$ cat src/rtl/shift_ring_reg.sv
// shift_ring_reg: WIDTH x DEPTH shift/rotate chain with parallel load and counted burst engine
module shift_ring_reg #(
  parameter int WIDTH = 1,
  parameter int DEPTH = 4,
  parameter int LEN_W = 8
) (
  input  logic                   clk,
  input  logic                   rst,
  input  logic                   en,
  input  logic [1:0]             mode,
  input  logic                   dir,
  input  logic [WIDTH-1:0]       sin,
  input  logic [WIDTH*DEPTH-1:0] pload,
  input  logic                   start,
  input  logic [LEN_W-1:0]       len,
  output logic [WIDTH*DEPTH-1:0] pout,
  output logic [WIDTH-1:0]       data_q,
  output logic                   busy,
  output logic                   done
);
  localparam logic [1:0] HOLD = 2'd0, SHIFT = 2'd1, ROTATE = 2'd2, LOAD = 2'd3;
  localparam int N = WIDTH * DEPTH;
  typedef enum logic {IDLE, RUN} state_t;
  state_t state, state_n;
  logic [N-1:0] q, q_n, step;
  logic [LEN_W-1:0] rem, rem_n;
  logic [1:0] mode_q, mode_n, op_m;
  logic dir_q, dir_n, op_d, go, done_n;
  logic [WIDTH-1:0] fill;
  always_ff @(posedge clk) begin
    if (rst) begin
      state  <= IDLE;
      q      <= '0;
      rem    <= '0;
      mode_q <= HOLD;
      dir_q  <= 1'b0;
      done   <= 1'b0;
    end else begin
      state  <= state_n;
      q      <= q_n;
      rem    <= rem_n;
      mode_q <= mode_n;
      dir_q  <= dir_n;
      done   <= done_n;
    end
  end
  // A burst's first step happens on the accepting edge, so RUN only covers steps 2..len.
  always_comb begin
    state_n = state;
    rem_n   = rem;
    mode_n  = mode_q;
    dir_n   = dir_q;
    done_n  = 1'b0;
    op_m    = mode;
    op_d    = dir;
    go      = 1'b0;
    if (state == RUN) begin
      op_m  = mode_q;
      op_d  = dir_q;
      go    = 1'b1;
      rem_n = rem - LEN_W'(1);
      if (rem == LEN_W'(1)) begin
        state_n = IDLE;
        done_n  = 1'b1;
      end
    end else if (start && (mode == SHIFT || mode == ROTATE)) begin
      mode_n = mode;
      dir_n  = dir;
      if (len == '0) done_n = 1'b1;
      else begin
        go    = 1'b1;
        rem_n = len - LEN_W'(1);
        if (len == LEN_W'(1)) done_n = 1'b1;
        else state_n = RUN;
      end
    end else if (en) go = 1'b1;
    fill = op_m == SHIFT ? sin : (op_d ? q[WIDTH-1:0] : q[N-1 -: WIDTH]);
    step = op_d ? {fill, q[N-1:WIDTH]} : {q[N-WIDTH-1:0], fill};
    q_n  = !go || op_m == HOLD ? q : op_m == LOAD ? pload : step;
  end
  assign pout   = q;
  assign data_q = q[N-1 -: WIDTH];
  assign busy   = state == RUN;
endmodule

$ cat config.mk
export PLATFORM = asap7
export DESIGN_NAME = shift_ring_reg
export DESIGN_NICKNAME = d
export VERILOG_FILES = /design/src/rtl/shift_ring_reg.sv
export SDC_FILE = /design/constraint.sdc
export NUM_CORES = 1
export LEC_CHECK = 0
export ABC_AREA = 1
export BUFFER_PORTS_ARGS = -buffer_cell BUFx2_ASAP7_75t_R
export CORE_UTILIZATION = 57
export CORNER = TC
export DETAILED_ROUTE_END_ITERATION = 8
export PLACE_DENSITY = 0.81
export SYNTH_ARGS = -nofsm -noshare
export SYNTH_HDL_FRONTEND = slang
export SYNTH_SLANG_ARGS = --single-unit
export TNS_END_PERCENT = 1
$ cat constraint.sdc
# times in ps, capacitances in fF
create_clock -name clk -period 310 [get_ports clk]
set_input_delay 46.5 -clock clk [delete_from_list [all_inputs] [get_ports clk]]
set_output_delay 46.5 -clock clk [all_outputs]
set_load 1 [all_outputs]
==> implementation parameters, run 1 <==
Parameter                              Value

Global routing
  Global Route Usage Sum ... between 7 and 8%
  Vias in the first global route ... between 1,500 and 2,000
  First-pass GRT wire length ... 613 um
  GR Overflow Total ... 0
  Pin count of the biggest net entering global routing ... 14

Yosys
  Register bit total from synthesis ... 17
  Flip-flop cell with the highest count after synthesis ... DFFHQNx1_ASAP7_75t_R
  Warnings, synthesis ... 1
  Count of unique library cells instantiated by Yosys ... 30
  Mapped Cells ... between 150 and 200
  Share of the yosys chip area belonging to registers ... 24.3%
  Biggest area consumer among synthesized cells ... DFFHQNx1_ASAP7_75t_R
  Parity-gate share of the synthesized area counting xor and xnor cells ... 2.43%
  Synthesized Nets ... 202
  Simple-gate share of the synthesized area ... 37.5%
  Avg Inst Size Synth ... 0.112 um2
  Async S/R FF share, synth ... 0%
  Dominant combinational cell family by area after synthesis ... simple AND/OR/NAND/NOR gates
  Cells taking the most area after synthesis ... DFFHQNx1_ASAP7_75t_R 24%, NAND2x1_ASAP7_75t_R 12%, AOI21x1_ASAP7_75t_R 10%
  Synthesized cell area ... 20.4 um2
  Yosys top cell area share ... 24.3%
  Adder-Cell Fraction of Synth Area ... 0%
  Compound-Gate Fraction of Synth Area ... 26.6%

Drt
  Detail Route M3 WL ... 184 um
  Routed vias ... 1,462
  Antenna-violating nets left ... 0
  Drt first-iter violations ... 4
  Vias per cell ... 5.82
  M2 wire length ... 131 um
  Remaining routing DRC violations ... 0
  Detail-routed net length per standard cell ... between 1 and 1.5 um
  Total length of routed M4 wires ... 16 um
  Aggregate routed wire length ... around 350 um
  Number of search-and-repair iterations in the first detailed-routing pass ... 2

Hold path
  Worst Hold Depth ... 2
  Hold Path Sink ... dir_q
  HP Class ... in2reg
  Worst hold start ... dir

CTS
  Num CTS Buffers ... 3
  Post-CTS repair timing setup buffer count ... 0
  Clk Tree Root Cell ... BUFx2_ASAP7_75t_R
  Maximum buffer depth of the clock tree ... 2
  Clock tree sinks ... 17
  Clock latency at the later pin of the worst-skew pair ... 44 ps
  # hold bufs at CTS ... 0
  CTS tree ... built
  H-tree depth ... 1
  PostCTS Resize Cnt ... 0
  Clock-pin transition on the worst setup and hold timing paths ... about 30 ps

STA
  Final Max Slew Viols ... 0
  Final Setup Violations ... 0
  Rel. slew slack ... roughly three quarters
  Setup repair after global routing missed its margin ... false
  Hold violation total from the final report ... 0
  Total negative slack for setup checks ... 0 ps
  Final Cycle Share ... 91.0%
  Highest Clock Rate ... 3.54 GHz
  Fin crit period ... 282 ps
  Largest clock skew in the final design ... 3.30 ps
  Slew of the pin with the lowest slew margin ... 86.2 ps
  Minimum setup slack in the final design ... 27.9 ps

Worst setup path
  Reg-to-reg slack, setup ... 49 ps
  CP endpoint kind ... output port
  Worst setup path class ... reg2out
  Req. time, crit path ... 264 ps
  Reg-to-reg critical path endpoint ... pout[2]
  Worst setup SP type ... register
  Critical register-to-register path startpoint ... busy
  Crit-path max FO ... 9
  Register-to-Register Path Depth ... 9
  Arrival time at the worst endpoint ... roughly 240 ps

Floorplanning
  Number of rows in the core area ... 21
  Vertical die dimension ... 7.99 um
  Chip width ... 7.99 um
  Die area ... 63.8 um2
  Effective utilization at floorplan ... 60.7%
  Area of the core ... around 34 um2
  Total I/O pin count ... 27

Layout
  Area growth, synth to finish ... 15.1%
  Fillcell total ... 203
  Fraction of final layout cells sized beyond drive strength 1 ... 31.1%
  End-of-flow core utilization ... 69.8%
  Number of antenna repair diodes ... 0
  Net total in the final layout ... 230

Pwr
  Power spent charging and discharging nets ... approximately 0.078 mW
  Static leakage ... 18.3 nW
  Peak VDD IR ... 2.60 mV
  Comb power frac ... a little over two fifths
  Part of the power in registers ... 40.2%
  Internal power ... 0.124 mW
  Fraction of power consumed by the clock network ... 16.5%
  Power density relative to cell area ... 8600 mW/mm2
  Proportion of total power due to net switching ... about two fifths

Status
  Run status ... finished, final reports clean

Run
  Count of max-cap constraint violations ... 0

Place
  RD Place Congestion ... around 0.50
  Port bufs ... 26
  Worst Setup Slack post-DPL ... 50.8 ps
  Sum of net half-perimeters after detailed placement ... about 300 um
power by group through the flow:
stage	clock (mW)	combinational (mW)	sequential, mW
2_1_floorplan	0	0.0749	0.0823
5_1_grt	0.0359	0.0916	0.0817
4_1_cts	0.0337	0.0879	0.0812
3_5_place_dp	0	0.0876	0.0841
6_report	0.0334	0.0875	0.0812
3_3_place_gp	0	0.0861	0.0839
synthesized netlist by cell type (3+ instances only):
cell / count
INVx1_ASAP7_75t_R: 21
NOR2x2_ASAP7_75t_R: 4
OAI21x1_ASAP7_75t_R: 12
BUFx2_ASAP7_75t_R: 3
INVx2_ASAP7_75t_R: 3
NAND2x1_ASAP7_75t_R: 27
AOI21x1_ASAP7_75t_R: 18
OA21x2_ASAP7_75t_R: 5
AO21x1_ASAP7_75t_R: 13
AND3x1_ASAP7_75t_R: 4
NOR2x1_ASAP7_75t_R: 22
DFFHQNx1_ASAP7_75t_R: 17
OR3x1_ASAP7_75t_R: 3
AND2x2_ASAP7_75t_R: 10
critical path, stage by stage (launching register included):
cell and delay [ps]:
DFFHQNx1_ASAP7_75t_R 91, INVx1_ASAP7_75t_R 37, BUFx3_ASAP7_75t_R 37, BUFx2_ASAP7_75t_R 25
cell usage in the layout (no fill, tap or decap):
master / synthesis / final
BUFx2_ASAP7_75t_R: 3 / 30
NAND2x1_ASAP7_75t_R: 27 / 27
NOR2x1_ASAP7_75t_R: 22 / 22
INVx1_ASAP7_75t_R: 21 / 21
AOI21x1_ASAP7_75t_R: 18 / 18
DFFHQNx1_ASAP7_75t_R: 17 / 17
AO21x1_ASAP7_75t_R: 13 / 13
OAI21x1_ASAP7_75t_R: 12 / 12
AND2x2_ASAP7_75t_R: 10 / 10
OA21x2_ASAP7_75t_R: 5 / 5
NOR2x2_ASAP7_75t_R: 4 / 4
AND3x1_ASAP7_75t_R: 4 / 4
INVx2_ASAP7_75t_R: 3 / 3
OR3x1_ASAP7_75t_R: 3 / 3
BUFx3_ASAP7_75t_R: 1 / 3
AND2x4_ASAP7_75t_R: 2 / 2
NOR3x1_ASAP7_75t_R: 2 / 2
OR2x2_ASAP7_75t_R: 2 / 2
NAND2x2_ASAP7_75t_R: 1 / 1
NAND3x1_ASAP7_75t_R: 1 / 1
INVx3_ASAP7_75t_R: 1 / 1
INVx5_ASAP7_75t_R: 1 / 1
XNOR2x1_ASAP7_75t_R: 1 / 1
XNOR2x2_ASAP7_75t_R: 1 / 1
XOR2x2_ASAP7_75t_R: 1 / 1
AND5x1_ASAP7_75t_R: 1 / 1
AND4x1_ASAP7_75t_R: 1 / 1
OA211x2_ASAP7_75t_R: 1 / 1
AOI211x1_ASAP7_75t_R: 1 / 1
per-stage QoR:
step | std cells | cell area, um2 | total power [mW] | hold WS [ps]
finish | 251 | 23.5 | 0.202 | 31.7
global route | 251 | 23.5 | 0.209 | 28.7
CTS | 251 | 23.5 | 0.203 | 31.4
detailed placement | 247 | 23.2 | 0.172 | 65.8
global placement | 247 | 23.2 | 0.170 | 64.3
floorplan | 182 | 20.4 | 0.157 | 42.2
routing by layer:
metal	global-route usage (%)	up-vias	share of wire, %
M1	-	633	-
M2	13.9	769	38
M3	16.5	48	53
M4	1.39	12	4.6
M5	3.19	0	3.8
M6	0	0	0
M7	0	-	0
cells by family (layout without fill, tap and decap cells):
| family | count (synthesis) | in the layout |
|---|---|---|
| AOI/OAI and AO/OA | 50 | 50 |
| DFF | 17 | 17 |
| and+or+nand+nor | 80 | 80 |
| buffers and inverters | 32 | 59 |
| xor gates and xnor gates | 3 | 3 |
layout make-up:
| type | instances | area, um2 | area share (%) |
|---|---|---|---|
| Multi-Input combinational cell | 133 | 13.6 | 57.9 |
| Inverter | 26 | 1.27 | 5.40 |
| Sequential cell | 17 | 4.96 | 21.1 |
| Timing Repair Buffer | 29 | 2.16 | 9.18 |
| Tap cell | 42 | 1.22 | 5.21 |
| Clock buffer | 4 | 0.292 | 1.24 |
registers in the layout (all words and copies together), names as in the netlist:
| name | cells |
|---|---|
| rem | 8 |
| pout | 4 |
| mode_q | 2 |
| busy | 1 |
| dir_q | 1 |
| done | 1 |
how the worst max path moves through the flow:
stage	from	endpoint	cells after the start
floorplan	rem[1]	rem[6]	9
global placement	busy	pout[0]	7
detailed placement	busy	pout[2]	9
CTS	busy	busy	3
global route	busy	busy	3
finish	busy	busy	3
No activity file was read; power rests on OpenSTA's default activity.
==> run 2, diff against run 1 <==
--- a/config.mk
+++ b/config.mk
@@ -10,6 +10,7 @@
 export CORE_UTILIZATION = 57
 export CORNER = TC
 export DETAILED_ROUTE_END_ITERATION = 8
+export GPL_TIMING_DRIVEN = 0
 export PLACE_DENSITY = 0.81
 export SYNTH_ARGS = -nofsm -noshare
 export SYNTH_HDL_FRONTEND = slang
==> run 2 against run 1 <==
Sequential power down 1%. Combinational power up 3.0%. Worst hold slack worse by 19 ps. Power up 0.72%. Non-clock buffer count up 3. Utilization up 1.0 points. Count of clock-buffer cells in the layout unchanged. Via count up 3.1%. Critical path type is now reg2reg. Highest routed layer unchanged.
==> implementation parameters, run 2 (synthesis results as in run 1) <==
Parameter                              Value

CTS
  Post-CTS repair timing setup buffer count ... 0 (unchanged)
  H-tree depth ... 1 (unchanged)
  PostCTS Resize Cnt ... 0 (unchanged)
  Maximum buffer depth of the clock tree ... 2 (unchanged)
  Num CTS Buffers ... 3 (unchanged)
  Clk Tree Root Cell ... BUFx2_ASAP7_75t_R (unchanged)
  Clock latency at the later pin of the worst-skew pair ... 44 ps (about the same)
  CTS tree ... built (unchanged)
  Clock-pin transition on the worst setup and hold timing paths ... 30 ps (was 29 ps)
  # hold bufs at CTS ... 0 (unchanged)
  Clock tree sinks ... 17 (unchanged)

Floorplanning
  Chip width ... 7.99 um (unchanged)
  Total I/O pin count ... 27 (unchanged)
  Vertical die dimension ... 7.99 um (unchanged)
  Area of the core ... 33.7 um2 (unchanged)
  Effective utilization at floorplan ... 60.7% (unchanged)
  Number of rows in the core area ... 21 (unchanged)
  Die area ... 63.8 um2 (unchanged)

STA
  Setup repair after global routing missed its margin ... false (unchanged)
  Slew of the pin with the lowest slew margin ... 67.1 ps (was 86.2 ps)
  Largest clock skew in the final design ... 3.52 ps (was 3.30 ps)
  Minimum setup slack in the final design ... 61.3 ps (was 27.9 ps)
  Final Setup Violations ... 0 (unchanged)
  Hold violation total from the final report ... 0 (unchanged)
  Total negative slack for setup checks ... 0 ps (unchanged)
  Final Max Slew Viols ... 0 (unchanged)
  Rel. slew slack ... 79.0% (was 73.0%)
  Final hold slack ... 13.1 ps (was 31.7 ps)
  Fin crit period ... 249 ps (was 282 ps)
  Final Cycle Share ... 80.2% (was 91.0%)
  Highest Clock Rate ... 4.02 GHz (was 3.54 GHz)

Hold path
  Worst Hold Depth ... 2 (unchanged)
  HP Class ... in2reg (unchanged)

Place
  Sum of net half-perimeters after detailed placement ... 296 um (was 303 um)
  RD Place Congestion ... 0.484 (was 0.499)
  Port bufs ... 26 (unchanged)
  Worst Setup Slack post-DPL ... 63.2 ps (was 50.8 ps)

Worst setup path
  Arrival time at the worst endpoint ... 280 ps (was 236 ps)
  Worst setup SP type ... register (unchanged)
  Register-to-Register Path Depth ... 9 (unchanged)
  Worst setup path class ... reg2reg (was reg2out)
  Crit-path max FO ... 4 (was 9)
  Master of the slowest instance on the critical path ... DFFHQNx1_ASAP7_75t_R (unchanged)
  Cell with the most instances on the worst path ... NAND2x1_ASAP7_75t_R
  CP endpoint kind ... register (was output port)
  Max stage delay on crit path ... 64 ps (was 91 ps)
  Req. time, crit path ... 342 ps (was 264 ps)
  Cell chain of the critical path ... NAND2x1 -> NOR2x1 -> NAND2x1 -> INVx2 -> NAND2x1 -> NAND2x1 -> NAND2x1 -> OAI21x1 -> AOI21x1 (was INVx1 -> BUFx3 -> BUFx2)

Run
  Count of max-cap constraint violations ... 0 (unchanged)

Global routing
  Global Route Usage Sum ... 6.97% (was 7.24%)
  Vias in the first global route ... 1,506 (was 1,525)
  Pin count of the biggest net entering global routing ... 11 (was 14)
  GR Overflow Total ... 0 (unchanged)
  First-pass GRT wire length ... 602 um (was 613 um)

Drt
  Number of search-and-repair iterations in the first detailed-routing pass ... 2 (unchanged)
  M2 wire length ... 131 um (unchanged)
  Drt first-iter violations ... 12 (was 4)
  Detail-routed net length per standard cell ... 1.34 um (was 1.38 um)
  Aggregate routed wire length ... 340 um (was 346 um)
  Total length of routed M4 wires ... 19 um (was 16 um)
  Vias per cell ... 5.94 (was 5.82)
  Routed vias ... 1,508 (was 1,462)
  Detail Route M3 WL ... 176 um (was 184 um)
  Remaining routing DRC violations ... 0 (unchanged)
  Antenna-violating nets left ... 0 (unchanged)

Pwr
  Power density relative to cell area ... 8540 mW/mm2 (was 8600 mW/mm2)
  Peak VDD IR ... 2.33 mV (was 2.60 mV)
  Static leakage ... 18.8 nW (was 18.3 nW)

Status
  Run status ... finished, final reports clean (unchanged)

Layout
  Number of antenna repair diodes ... 0 (unchanged)
  Fraction of final layout cells sized beyond drive strength 1 ... 32.1% (was 31.1%)
  Area growth, synth to finish ... 16.7% (was 15.1%)
  Most frequent cells in the layout ... 33 x BUFx2_ASAP7_75t_R, 27 x NAND2x1_ASAP7_75t_R, 22 x NOR2x1_ASAP7_75t_R, 21 x INVx1_ASAP7_75t_R, 18 x AOI21x1_ASAP7_75t_R (was 30 x BUFx2_ASAP7_75t_R, 27 x NAND2x1_ASAP7_75t_R, 22 x NOR2x1_ASAP7_75t_R, 21 x INVx1_ASAP7_75t_R, 18 x AOI21x1_ASAP7_75t_R)
  Net total in the final layout ... 233 (was 230)
  Biggest register ... rem (unchanged)
  Number of flip-flops under the largest register name ... 8 (unchanged)
  Most common cell after layout, fill and taps aside ... BUFx2_ASAP7_75t_R (unchanged)
run 2: changes by cell type in the layout (fill, tap and decap cells not counted):
cell and change:
BUFx2_ASAP7_75t_R +3, BUFx3_ASAP7_75t_R -2, BUFx6f_ASAP7_75t_R +2
run 2: layout make-up:
cell class	count	area, um2
multi-input cells	133	13.6
fillers	191	9.84
flip-flops and latches	17	4.96
repair buffers	26	1.90
inverters	26	1.27
well taps	42	1.22
plain buffers	6	0.598
clock buffers	4	0.292
run 2: critical path: cells and delay by family (launching register included):
kind	cells	cell delay [ps]
AND/OR/NAND/NOR	6	126
flip-flops	1	64
buffers and inverters	1	18
AO/OA/AOI/OAI	2	27
run 2: worst paths after layout:
check | from | to | slack (ps)
worst min-delay path | rst | mode_q[0] | 13
worst max register to register | rem[1] | rem[6] | 61
worst max-delay path | rem[1] | rem[6] | 61
worst min register to register | mode_q[0] | mode_q[0] | 62
run 2: metal layers:
| layer | part of all wire, % | track usage [%] | vias up |
|---|---|---|---|
| M5 | 3.8 | 2.92 | 0 |
| M7 | 0 | 0 | - |
| M6 | 0 | 0 | 0 |
| M2 | 39 | 14.3 | 798 |
| M1 | - | - | 639 |
| M3 | 52 | 15.1 | 59 |
| M4 | 5.6 | 1.46 | 12 |
run 2: through the flow:
step	power (mW)	instances	cell area, um2	utilization [%]
3_5_place_dp	0.173	250	23.5	69.9
3_3_place_gp	0.172	250	23.5	69.9
4_1_cts	0.204	254	23.8	70.8
6_report	0.204	254	23.8	70.8
2_1_floorplan	0.157	182	20.4	-
5_1_grt	0.210	254	23.8	70.8
run 2: power by group:
group	total [mW]	switching, mW	internal, mW
clock network	0.0331	0.0199	0.0132
registers	0.0803	0.00569	0.0746
logic	0.0901	0.0519	0.0382
total	0.204	0.0775	0.126
==> run 3, diff against run 2 <==
==> constraint.sdc (replaced) <==
# times in ps, capacitances in fF
create_clock -name clk -period 230 [get_ports clk]
set_input_delay 34.5 -clock clk [delete_from_list [all_inputs] [get_ports clk]]
set_output_delay 34.5 -clock clk [all_outputs]
set_load 1 [all_outputs]
==> run 3 against run 2 <==
Worst hold slack worse by 12 ps. Power is 41% higher. Cell area is 5.0% higher. Clock power is 34% higher. Clock skew is 0.43 ps lower. First-iteration DRC count is 50% lower. Die area stayed put. Combinational power is 50% higher. Sequential power is 34% higher. Setup slack worse by 60 ps. Largest power group unchanged.
==> implementation parameters, run 3 (synthesis results as in run 1) <==
Parameter                              Value

Status
  Run status ... finished, final reports clean (unchanged)

Pwr
  Internal power ... 0.179 mW (was 0.126 mW)
  Peak VDD IR ... 3.28 mV (was 2.33 mV)
  Comb power frac ... 46.9% (was 44.3%)
  Power density relative to cell area ... 11,500 mW/mm2 (was 8540 mW/mm2)
  Fraction of power consumed by the clock network ... 15.5% (was 16.3%)
  Part of the power in registers ... 37.6% (was 39.4%)
  Power spent charging and discharging nets ... 0.108 mW (was 0.0775 mW)
  Static leakage ... 20.5 nW (was 18.8 nW)
  Proportion of total power due to net switching ... 37.8% (was 38.1%)
  Total Power ... 0.287 mW (was 0.204 mW)

STA
  Fin crit period ... 228 ps (was 249 ps)
  Slew of the pin with the lowest slew margin ... 66.9 ps (was 67.1 ps)
  Final Cycle Share ... 99.3% (was 80.2%)
  Final Setup Violations ... 0 (unchanged)
  Hold violation total from the final report ... 0 (unchanged)
  Final Max Slew Viols ... 0 (unchanged)
  Setup repair after global routing missed its margin ... true (was false)
  Rel. slew slack ... 79.1% (was 79.0%)
  Minimum setup slack in the final design ... 1.52 ps (was 61.3 ps)
  Largest clock skew in the final design ... 3.09 ps (was 3.52 ps)
  Highest Clock Rate ... 4.38 GHz (was 4.02 GHz)

Floorplanning
  Total I/O pin count ... 27 (unchanged)
  Die area ... 63.8 um2 (unchanged)
  Number of rows in the core area ... 21 (unchanged)
  Vertical die dimension ... 7.99 um (unchanged)
  Chip width ... 7.99 um (unchanged)
  Effective utilization at floorplan ... 60.7% (unchanged)
  Area of the core ... 33.7 um2 (unchanged)

Worst setup path
  Arrival time at the worst endpoint ... 271 ps (was 280 ps)
  Worst setup path class ... reg2reg (unchanged)
  Worst setup SP type ... register (unchanged)
  Crit-path max FO ... 8 (was 4)
  Max stage delay on crit path ... 58 ps (was 64 ps)
  CP endpoint kind ... register (unchanged)
  Req. time, crit path ... 273 ps (was 342 ps)
  Master of the slowest instance on the critical path ... DFFHQNx1_ASAP7_75t_R (unchanged)
  Cell chain of the critical path ... BUFx6f -> AND2x4 -> NOR2x2 -> AND2x4 -> AOI21x1 -> INVx2 -> NAND2x1 -> AOI21x1 (was NAND2x1 -> NOR2x1 -> NAND2x1 -> INVx2 -> NAND2x1 -> NAND2x1 -> NAND2x1 -> OAI21x1 -> AOI21x1)

Layout
  Most common cell after layout, fill and taps aside ... BUFx2_ASAP7_75t_R (unchanged)
  Non-filler instance count after layout ... 266 (was 254)
  Post-route cell area ... 25.0 um2 (was 23.8 um2)
  Fraction of final layout cells sized beyond drive strength 1 ... 36.6% (was 32.1%)
  Number of antenna repair diodes ... 0 (unchanged)
  Area growth, synth to finish ... 22.5% (was 16.7%)
  Most frequent cells in the layout ... 33 x BUFx2_ASAP7_75t_R, 25 x NAND2x1_ASAP7_75t_R, 23 x NOR2x1_ASAP7_75t_R, 20 x INVx1_ASAP7_75t_R, 18 x AOI21x1_ASAP7_75t_R (was 33 x BUFx2_ASAP7_75t_R, 27 x NAND2x1_ASAP7_75t_R, 22 x NOR2x1_ASAP7_75t_R, 21 x INVx1_ASAP7_75t_R, 18 x AOI21x1_ASAP7_75t_R)
  End-of-flow core utilization ... 74.3% (was 70.8%)
  Number of flip-flops under the largest register name ... 8 (unchanged)
  Biggest register ... rem (unchanged)
  Net total in the final layout ... 245 (was 233)

Place
  RD Place Congestion ... 0.484 (unchanged)
  Sum of net half-perimeters after detailed placement ... 296 um (unchanged)
  Cell area reported after detailed placement ... 23.5 um2 (unchanged)
  Total instance count after detailed placement ... 250 (unchanged)
  Worst Setup Slack post-DPL ... -16.8 ps (was 63.2 ps)
  Port bufs ... 26 (unchanged)

CTS
  Maximum buffer depth of the clock tree ... 2 (unchanged)
  H-tree depth ... 1 (unchanged)
  CTS tree ... built (unchanged)
  Clock latency at the later pin of the worst-skew pair ... 44 ps (about the same)
  Num CTS Buffers ... 3 (unchanged)
  Clk Tree Root Cell ... BUFx2_ASAP7_75t_R (unchanged)
  # hold bufs at CTS ... 0 (unchanged)
  Clock tree sinks ... 17 (unchanged)
  Clock-pin transition on the worst setup and hold timing paths ... 29 ps (was 30 ps)

Global routing
  First-pass GRT wire length ... 615 um (was 602 um)
  GR Overflow Total ... 0 (unchanged)
  Global Route Usage Sum ... 7.10% (was 6.97%)
  Pin count of the biggest net entering global routing ... 11 (unchanged)
  Vias in the first global route ... 1,535 (was 1,506)

Drt
  Antenna-violating nets left ... 0 (unchanged)
  Aggregate routed wire length ... 362 um (was 340 um)
  Remaining routing DRC violations ... 0 (unchanged)
  Vias per cell ... 5.88 (was 5.94)
  Number of search-and-repair iterations in the first detailed-routing pass ... 3 (was 2)
  Routed vias ... 1,565 (was 1,508)
  Detail-routed net length per standard cell ... 1.36 um (was 1.34 um)
  Drt first-iter violations ... 6 (was 12)

Hold path
  HP Class ... in2reg (unchanged)

Run
  Count of max-cap constraint violations ... 0 (unchanged)
-- run 3: routing by layer --
metal | track usage [%] | up-vias | wire length (um)
M7 | 0 | - | 0
M6 | 0 | 0 | 0
M5 | 2.92 | 0 | 15
M4 | 1.46 | 15 | 22
M3 | 15.4 | 73 | 188
M2 | 14.6 | 813 | 135
M1 | - | 664 | -
-- run 3: metrics by stage --
step	setup TNS (ps)	hold WS, ps
6_report	0	1.49
5_1_grt	-24.8	1.17
4_1_cts	-3.18	1.11
3_5_place_dp	-54.1	53.3
3_3_place_gp	-24.6	53.4
2_1_floorplan	0	30.2
-- run 3: path summary, 6_finish.rpt --
path              cells past startpoint  slack, ps       from         to
setup / recovery                      8          2       busy    pout[2]
hold / removal                        2          1        rst  mode_q[0]
setup reg to reg                      8          2       busy    pout[2]
hold reg to reg                       1         62  mode_q[0]  mode_q[0]
-- run 3: area by class of cell --
| class | count | area, um2 |
|---|---|---|
| multi-input combinational | 134 | 13.8 |
| fill | 184 | 8.66 |
| sequential | 17 | 4.96 |
| timing repair buffer | 37 | 2.86 |
| inverter | 26 | 1.28 |
| tap | 42 | 1.22 |
| buffer | 6 | 0.598 |
| clock buffer | 4 | 0.292 |
-- run 3: what timing repair did --
item                                    CTS  global route
resized for setup                         1             2
pin swaps                                 4             6
endpoints found under the setup margin    7             7
gates cloned                              0             1
setup buffers                             5             6
endpoints found under the hold margin     0             0
-- run 3: critical path: cells and delay by family, from the launching register on --
kind	cells	cell delay [ps]
and+or+nand+nor	4	78
buffers and inverters	2	43
AOI/OAI and AO/OA	2	45
DFF	1	58
-- run 3: power groups by stage --
stage,combinational [mW],clock (mW),sequential (mW)
2_1_floorplan,0.101,0,0.111
3_3_place_gp,0.120,0,0.112
3_5_place_dp,0.122,0,0.112
4_1_cts,0.128,0.0449,0.108
5_1_grt,0.141,0.0467,0.109
6_report,0.135,0.0444,0.108
